--- config.mk ---
export PLATFORM = ihp-sg13g2
export DESIGN_NAME = soc_arbiter_ahb3
export DESIGN_NICKNAME = d
export VERILOG_FILES = /design/src/rtl/soc_arbiter_ahb3.sv
export SDC_FILE = /design/constraint.sdc
export NUM_CORES = 1
export LEC_CHECK = 0
export ABC_AREA = 1
export BUFFER_PORTS_ARGS = -buffer_cell sg13g2_buf_1
export CAP_MARGIN = 10
export CORE_AREA = 35 35 98 101
export CTS_CLUSTER_DIAMETER = 40
export DETAILED_ROUTE_END_ITERATION = 6
export DIE_AREA = 0 0 133 136
export PLACE_DENSITY = 0.45
export SYNTH_ARGS = -nofsm -noshare
export SYNTH_HDL_FRONTEND = slang
export SYNTH_SLANG_ARGS = --single-unit
--- constraint.sdc ---
create_clock -name clk_i -period 0.95 [get_ports clk_i]
set_input_delay 0.19 -clock clk_i [delete_from_list [all_inputs] [get_ports clk_i]]
set_output_delay 0.19 -clock clk_i [all_outputs]
set_load 0.005 [all_outputs]
--- src/rtl/soc_arbiter_ahb3.sv ---
// soc_arbiter_ahb3: registered address/data-phase arbiter for a shared AHB3-Lite bus.
// The address-phase owner is chosen round robin. Defining SOC_ARB_FIXED_PRIORITY_EN
// switches to lowest-index-wins and removes the rotating pointer.
// Bursts (SEQ/BUSY) and locked sequences keep the bus until they finish.
// bus_hold quiesces the bus, and bus_hold_ack reports when it is idle.
module soc_arbiter_ahb3 #(
  parameter int MASTERS = 2,
  localparam int MW = (MASTERS > 1) ? $clog2(MASTERS) : 1
) (
  input  logic                   clk_i,
  input  logic                   rst_i,
  input  logic [MASTERS-1:0]     m_hsel_i,
  input  logic [2*MASTERS-1:0]   m_htrans_i,
  input  logic [MASTERS-1:0]     m_hmastlock_i,
  input  logic                   s_hready_i,
  input  logic                   bus_hold,
  output logic [MASTERS-1:0]     master_gnt_o,
  output logic [MW-1:0]          master_sel_o,
  output logic [MW-1:0]          data_sel_o,
  output logic                   data_valid_o,
  output logic                   bus_hold_ack
);

  typedef enum logic [1:0] {
    ST_IDLE,
    ST_OWNED,
    ST_HOLD
  } state_t;

  state_t             state;
  logic [1:0]         htrans [MASTERS];
  logic [MASTERS-1:0] req;
  logic               owner_sticky;
  logic               win_found;
  logic [MW-1:0]      win_idx;

`ifndef SOC_ARB_FIXED_PRIORITY_EN
  logic [MW-1:0]      rr_ptr;
  int                 rr_idx;
`endif

  // Unpack per-master HTRANS and form requests (selected and NONSEQ/SEQ).
  always_comb begin
    req = '0;
    for (int i = 0; i < MASTERS; i++) begin
      htrans[i] = m_htrans_i[2*i +: 2];
      req[i]    = m_hsel_i[i] & m_htrans_i[2*i+1];
    end
  end

  // A burst in progress (SEQ/BUSY) or a locked sequence keeps the owner; dropping hsel releases it.
  assign owner_sticky = m_hsel_i[master_sel_o] &
                        (htrans[master_sel_o][0] | m_hmastlock_i[master_sel_o]);

`ifdef SOC_ARB_FIXED_PRIORITY_EN
  // Fixed priority: the lowest-index requester wins (reverse scan, the last hit is the lowest index).
  always_comb begin
    win_found = 1'b0;
    win_idx   = '0;
    for (int i = MASTERS-1; i >= 0; i--) begin
      if (req[i]) begin
        win_found = 1'b1;
        win_idx   = MW'(i);
      end
    end
  end
`else
  // Round robin: search ptr+1 .. ptr+MASTERS; the reverse scan leaves the nearest requester last.
  always_comb begin
    win_found = 1'b0;
    win_idx   = '0;
    rr_idx    = 0;
    for (int k = MASTERS; k >= 1; k--) begin
      rr_idx = int'(rr_ptr) + k;
      if (rr_idx >= MASTERS) rr_idx = rr_idx - MASTERS;
      if (req[rr_idx]) begin
        win_found = 1'b1;
        win_idx   = MW'(rr_idx);
      end
    end
  end
`endif

  // Ownership FSM, data-phase tracking and the hold handshake. Only the hold exit ignores s_hready_i.
  always_ff @(posedge clk_i or posedge rst_i) begin
    if (rst_i) begin
      state        <= ST_IDLE;
      master_gnt_o <= '0;
      master_sel_o <= '0;
      data_sel_o   <= '0;
      data_valid_o <= 1'b0;
      bus_hold_ack <= 1'b0;
`ifndef SOC_ARB_FIXED_PRIORITY_EN
      rr_ptr       <= MW'(MASTERS-1);
`endif
    end else begin
      if (state == ST_HOLD) begin
        if (!bus_hold) begin
          state        <= ST_IDLE;
          bus_hold_ack <= 1'b0;
        end else begin
          bus_hold_ack <= ~data_valid_o;
        end
      end
      if (s_hready_i) begin
        if ((|master_gnt_o) && req[master_sel_o]) begin
          data_sel_o   <= master_sel_o;
          data_valid_o <= 1'b1;
        end else begin
          data_valid_o <= 1'b0;
        end
        case (state)
          ST_IDLE: begin
            if (bus_hold) begin
              state <= ST_HOLD;
            end else if (win_found) begin
              state        <= ST_OWNED;
              master_gnt_o <= MASTERS'(1) << win_idx;
              master_sel_o <= win_idx;
`ifndef SOC_ARB_FIXED_PRIORITY_EN
              rr_ptr       <= win_idx;
`endif
            end
          end
          ST_OWNED: begin
            if (owner_sticky) begin
              state <= ST_OWNED;
            end else if (bus_hold) begin
              state        <= ST_HOLD;
              master_gnt_o <= '0;
            end else if (win_found) begin
              master_gnt_o <= MASTERS'(1) << win_idx;
              master_sel_o <= win_idx;
`ifndef SOC_ARB_FIXED_PRIORITY_EN
              rr_ptr       <= win_idx;
`endif
            end else begin
              state        <= ST_IDLE;
              master_gnt_o <= '0;
            end
          end
          default: begin
          end
        endcase
      end
    end
  end

endmodule

==> out/results.ini, run 1 <==
[yosys]
yosysSeqAreaShare_pct = 49.8
post_synth_inst_count = 61
synth_cell_types = 17
yosysWarnings = 1
synthTopCellsByArea = dfrbpq_1 50%, nand2_1 14%, nand2_2 7.4%
synthesis.area_um2 = 885
yosys.area.top_type = dfrbpq_1
synth-seq-cells = 9
yosysTopAreaCellShare_pct = 49.8
synth.avg_cell_area_um2 = 14.5
yosysMostFrequentCell = nand2_1
syn_nets = 73
ys.flop_type = dfrbpq_1
ys_top_cells_by_count = 17 x nand2_1, 9 x dfrbpq_1, 7 x inv_1

[clocking]
h-tree-depth = 1
numCtsBuffers = 3
clk-insertion-delay-late_ns = 0.16
clk_path_buf_depth = 2
path_clk_slew_ns = 0.06
cts_resized = 0
cts_tree = built
cts_hold_buf = 0
cts_setup_buffers = 0
clock-sinks = 9
cts_root_buf = buf_2

[hold_path]
worstHoldPathType = in2async

[setup_path]
required_ns = 0.99
end_kind = register
cp-startpoint = master_sel_o$_DFFE_PP0P_
reg2reg_from = master_sel_o$_DFFE_PP0P_
critPathArrivalTime_ns = 0.90
path_max_fanout = 5
worst_setup_path_start_kind = register
reg2regPathDepth = 8
worst-setup-path-type = reg2reg

[floorplanning]
start_util_pct = 23.3
core-area_um2 = 3800
num_io_pins = 18
die_y_um = 136
fp.dieArea_um2 = 18100
row_count = 16
taps = 0
die_w_um = 133

[pwr]
p_int_mw = 0.951
netSwitchingPower_mw = 0.352
p_leak_nw = 173
share_comb_of_total_power_pct = 26.1
pwr-share-clk_pct = 11.7
ir_worst_vdd_uv = 5010
seqPwrFrac_pct = 62.2
power.density_nw_per_um2 = 1230
power_mw = 1.30
sw_frac_of_total_pct = 27.0

[grt]
antenna_found_initial = 0
grt_max_degree = 9
grt_overflow_total = 0
grtUsageTotal_pct = 1.66
grt_pass1_wl_mm = 3.03
grt_pass1_vias = 466

[route]
ant_nets = 0
wl_metal3_um = 819
viasPerCell = 4.83
detail_route.first_pass.iterations = 3
drt_iter0_drc = 11
vias = 406
wirelength_mm = 2.02
metal4_length_um = 7
avgRoutedWirePerCell_um = 24.0
drc = 0
wl_metal2_mm = 1.19

[layout]
multiInputGateArea_um2 = 388
area_growth_pct = 19.5
fillers = 274
nNetsFinal = 97
n_antenna_cell = 0
regArea_um2 = 441
drive_above_1_share_pct = 19.0
utilization_pct = 27.8

[timing]
drv_fanout = 0
fin_ws_ns = 0.0930
setup_viol = 0
fin_tns_setup_ns = 0
final-hold-violation-count = 0
slew_violations = 0
period_needed_ns = 0.857
fin_crit_sh_pct = 90.2
worst_pin_slew_ns = 0.125
relSlewSlack_pct = 95.0
clock_skew_ns = 0.00199
rsz0062_at_grt = false
fmax_ghz = 1.17

[placed_design]
pre_cts_ws_ns = 0.0581
hpwl_mm = 1.78
io_buffers = 17
routabilityCongestion = 0.459

[run]
maxCapViolCount = 0

[run_status]
outcome = completed

-- path summary, 6_finish.rpt --
check | end | slack [ns]
worst max-delay path | master_sel_o$_DFFE_PP0P_ | 0.09
worst min-delay path | master_gnt_o[0]$_DFFE_PP0P_ | 0.23
worst max register to register | master_sel_o$_DFFE_PP0P_ | 0.09
worst min register to register | bus_hold_ack$_DFFE_PP0P_ | 0.29
max in group asynchronous | bus_hold_ack$_DFFE_PP0P_ | 0.53
min in group clk_i | state[1]$_DFF_PP0_ | 0.25
-- placed cells by master (no fill, tap or decap) --
cell type  Yosys  routed
a21o_1         1       1
inv_1          7       8
nand2b_1       1       1
dfrbpq_1       9       9
buf_2          0       4
nand2_2        6       6
nor2b_2        1       1
inv_4          1       1
nor2_2         2       2
nand2_1       17      17
o21ai_1        6       6
inv_2          1       1
nand3_1        2       2
nor2_1         1       1
a21oi_2        1       1
and2_1         1       1
buf_1          0      18
a21oi_1        3       3
nand3b_1       1       1
-- cells by family (layout without fill, tap and decap cells) --
kind of cell / Yosys count / after routing / synth area share, %
flops: 9 / 9 / 49.8
simple gates: 32 / 32 / 31.6
buf+inv: 9 / 32 / 6.35
compound gates: 11 / 11 / 12.3
-- flip-flops by register name, summed over array words and instances, names as in the netlist --
name / flops
master_gnt_o: 2
data_sel_o: 1
state: 2
data_valid_o: 1
master_sel_o: 1
bus_hold_ack: 1
rr_ptr: 1
-- metrics by stage --
step | cells | hold WS, ns | area [um2]
finish | 84 | 0.226 | 1060
CTS | 84 | 0.222 | 1060
detailed placement | 80 | 0.277 | 1030
global placement | 80 | 0.279 | 1030
floorplan | 61 | 0.264 | 885
global route | 84 | 0.217 | 1060
-- power by group through the flow --
stage | Sequential [mW] | Clock [mW] | Combinational (mW)
after floorplan | 0.812 | 0 | 0.217
after global placement | 0.824 | 0 | 0.354
after detailed placement | 0.824 | 0 | 0.355
after CTS | 0.814 | 0.158 | 0.357
after global routing | 0.824 | 0.174 | 0.398
final | 0.811 | 0.152 | 0.340
-- metal layers --
layer   track usage, %  up-vias  share of wire (%)
Metal5               0        -                  0
Metal4               0        0               0.35
Metal3            2.78        2                 41
Metal2            4.01      162                 59
Metal1               -      242                  -
-- final cells by class --
| class | instances | share of cell area (%) |
|---|---|---|
| clock inverter | 1 | 0.515 |
| sequential | 9 | 41.7 |
| clock buffer | 3 | 2.57 |
| timing repair buffer | 19 | 13.2 |
| inverter | 9 | 5.32 |
| multi-input combinational | 43 | 36.7 |
-- worst max-delay path, stage by stage, from the launching register on --
cell      delay, ns
dfrbpq_1       0.24
inv_2          0.06
nand2_1        0.05
nor2_2         0.04
nor2b_2        0.05
nand2_2        0.06
nand2_2        0.07
nand3_1        0.11
nand2_1        0.06
No activity file was read; power rests on OpenSTA's default activity.
==> run 2, diff against run 1 <==
- RECOVER_POWER: default -> 100
- clock period: 0.95 -> 0.9 ns (I/O delays scaled with it)
==> run 2 against run 1 <==
Hold slack better by 0.011 ns. Register-to-register slack worse by 0.02 ns. Total power up 8.5%. Combinational power is 15% higher. Non-clock buffer count is 5 higher. Critical path depth did not move. Via count grew 5.2%. Largest power group unchanged. Clock-buffer cell count unchanged. Critical endpoint is now master_gnt_o[1]$_DFFE_PP0P_. Die area is the same.
==> out/results.ini, run 2 (synthesis results as in run 1) <==
[run_status]
outcome = completed

[timing]
fmax_ghz = 1.21  ; +3.7%
rsz0062_at_grt = false
worst_pin_slew_ns = 0.198  ; +0.0730 ns
relSlewSlack_pct = 92.1  ; -2.9 points
fin_tns_setup_ns = 0  ; unchanged
setup_viol = 0  ; unchanged
final-hold-violation-count = 0  ; unchanged
clock_skew_ns = 0.00695  ; +0.00496 ns
slew_violations = 0  ; unchanged
period_needed_ns = 0.827  ; -0.0305 ns
fin_crit_sh_pct = 91.8  ; +1.6 points
drv_fanout = 0  ; unchanged

[route]
drc = 0  ; unchanged
ant_nets = 0  ; unchanged
drt_iter0_drc = 5  ; -6
wirelength_mm = 2.05  ; +1.3%
viasPerCell = 4.80  ; -0.74%
avgRoutedWirePerCell_um = 23.0  ; -4.4%
detail_route.first_pass.iterations = 3  ; unchanged
vias = 427  ; +5.2%

[placed_design]
hpwl_mm = 1.75  ; -1.8%
routabilityCongestion = 0.460  ; +0.31%
place_area_um2 = 1030  ; +0.71%
io_buffers = 17  ; unchanged

[floorplanning]
start_util_pct = 23.3  ; unchanged
fp.dieArea_um2 = 18100  ; unchanged
num_io_pins = 18  ; unchanged
die_y_um = 136  ; unchanged
core-area_um2 = 3800  ; unchanged
row_count = 16  ; unchanged
die_w_um = 133  ; unchanged
taps = 0  ; unchanged

[setup_path]
max_stage_delay_ns = 0.23  ; about the same
crit_slowest_cell = dfrbpq_2
end_kind = register
critical_path.top_delay_family = simple AND/OR/NAND/NOR gates
path_buf_inv = 1  ; unchanged
critPathArrivalTime_ns = 0.88  ; -0.02 ns
worstPathCellList = inv_4 > nand2_1 > nor2_2 > nor2b_2 > nand2_2 > nand2_2 > nand3_1 > nand2_1
path_max_fanout = 5  ; unchanged
required_ns = 0.95  ; -0.04 ns
worst-setup-path-type = reg2reg
worst_setup_path_start_kind = register

[clocking]
clk_path_buf_depth = 2  ; unchanged
cts_hold_buf = 0  ; unchanged
path_clk_slew_ns = 0.06  ; about the same
numCtsBuffers = 3  ; unchanged
cts_root_buf = buf_2
clk-insertion-delay-late_ns = 0.17  ; about the same
h-tree-depth = 1  ; unchanged
cts_tree = built
clock-sinks = 9  ; unchanged

[grt]
grt_overflow_total = 0  ; unchanged
grtUsageTotal_pct = 1.62  ; -0.044 points
top_usage_layer = Metal2
gr-usage-metal4_pct = 0  ; unchanged
antenna_found_initial = 0  ; unchanged
globalRoutemetal2Util_pct = 4.16  ; +0.15 points
grt_use_metal3_pct = 2.50  ; -0.27 points
grt_pass1_vias = 450  ; -3.4%
grt_pass1_wl_mm = 3.01  ; -0.73%
grt_max_degree = 8  ; -1

[layout]
finalInstanceArea_um2 = 1090  ; +3.4%
drive_above_1_share_pct = 16.9  ; -2.2 points
utilization_pct = 28.8  ; +0.95 points
largestRegisters = master_gnt_o x2, state x2
n_antenna_cell = 0  ; unchanged
nNetsFinal = 102  ; +5.2%
layout_commonest_cell = buf_1
final_cell_mix = 24 x buf_1, 18 x nand2_1, 8 x inv_1, 8 x dfrbpq_1, 6 x o21ai_1
area_growth_pct = 23.6

[run]
maxCapViolCount = 0  ; unchanged

[pwr]
power.density_nw_per_um2 = 1290  ; +4.9%
p_leak_nw = 171  ; -0.81%
ir_worst_vdd_uv = 8530  ; +70%

[hold_path]
worstHoldPathType = in2async

==> run 2: changes by cell type in the layout (fill, tap and decap cells not counted) <==
cell / previous run / this run
dfrbpq_1: 9 / 8
buf_2: 4 / 3
inv_4: 1 / 2
nand2_1: 17 / 18
dfrbpq_2: 0 / 1
inv_2: 1 / 0
nand2_2: 6 / 5
buf_1: 18 / 24
==> run 2: layout make-up <==
class | count | area (um2)
multi-input cells | 43 | 385
repair buffers | 24 | 174
clock inverters | 1 | 5.44
fillers | 270 | 2710
inverters | 9 | 59.9
flip-flops and latches | 9 | 443
clock buffers | 3 | 27.2
==> run 2: timing repair <==
action,in CTS,in global routing
setup endpoints to repair,0,4
gates resized for setup,0,2
setup buffers,0,4
==> run 2: layer usage <==
| layer | share of wire, % | wire, um | vias up |
|---|---|---|---|
| Metal1 | - | - | 255 |
| Metal2 | 60 | 1220 | 166 |
| Metal3 | 40 | 809 | 6 |
| Metal4 | 0.73 | 15 | 0 |
| Metal5 | 0 | 0 | - |
==> run 2: path summary, 6_finish.rpt <==
check | start | endpoint | slack (ns) | depth (start not counted)
hold / removal | rst_i | master_sel_o$_DFFE_PP0P_ | 0.24 | 2
max in group asynchronous | rst_i | bus_hold_ack$_DFFE_PP0P_ | 0.39 | 3
min in group clk_i | bus_hold | master_gnt_o[0]$_DFFE_PP0P_ | 0.28 | 4
setup / recovery | master_sel_o$_DFFE_PP0P_ | master_gnt_o[1]$_DFFE_PP0P_ | 0.07 | 8
setup reg to reg | master_sel_o$_DFFE_PP0P_ | master_gnt_o[1]$_DFFE_PP0P_ | 0.07 | 8
hold reg to reg | bus_hold_ack$_DFFE_PP0P_ | bus_hold_ack$_DFFE_PP0P_ | 0.29 | 2
==> run 2: power by group <==
part / internal (mW) / switching, mW
Combinational: 0.177 / 0.213
Sequential: 0.784 / 0.0763
Clock: 0.0697 / 0.0941
==> run 2: stage by stage <==
step                setup slack (ns)  total power [mW]  hold slack, ns  cells
floorplan                      0.169              1.09           0.254     61
finish                        0.0734              1.41           0.237     89
detailed placement            0.0152              1.24           0.283     81
global route                 0.00249              1.51           0.237     89
CTS                           0.0206              1.40           0.242     85
global placement              0.0110              1.25           0.279     81
==> run 2: worst register-to-register path, stage delays in order (launching register included) <==
cell and delay, ns:
dfrbpq_2 0.23, inv_4 0.04, nand2_1 0.04, nor2_2 0.04, nor2b_2 0.05, nand2_2 0.05
nand2_2 0.07, nand3_1 0.14, nand2_1 0.06
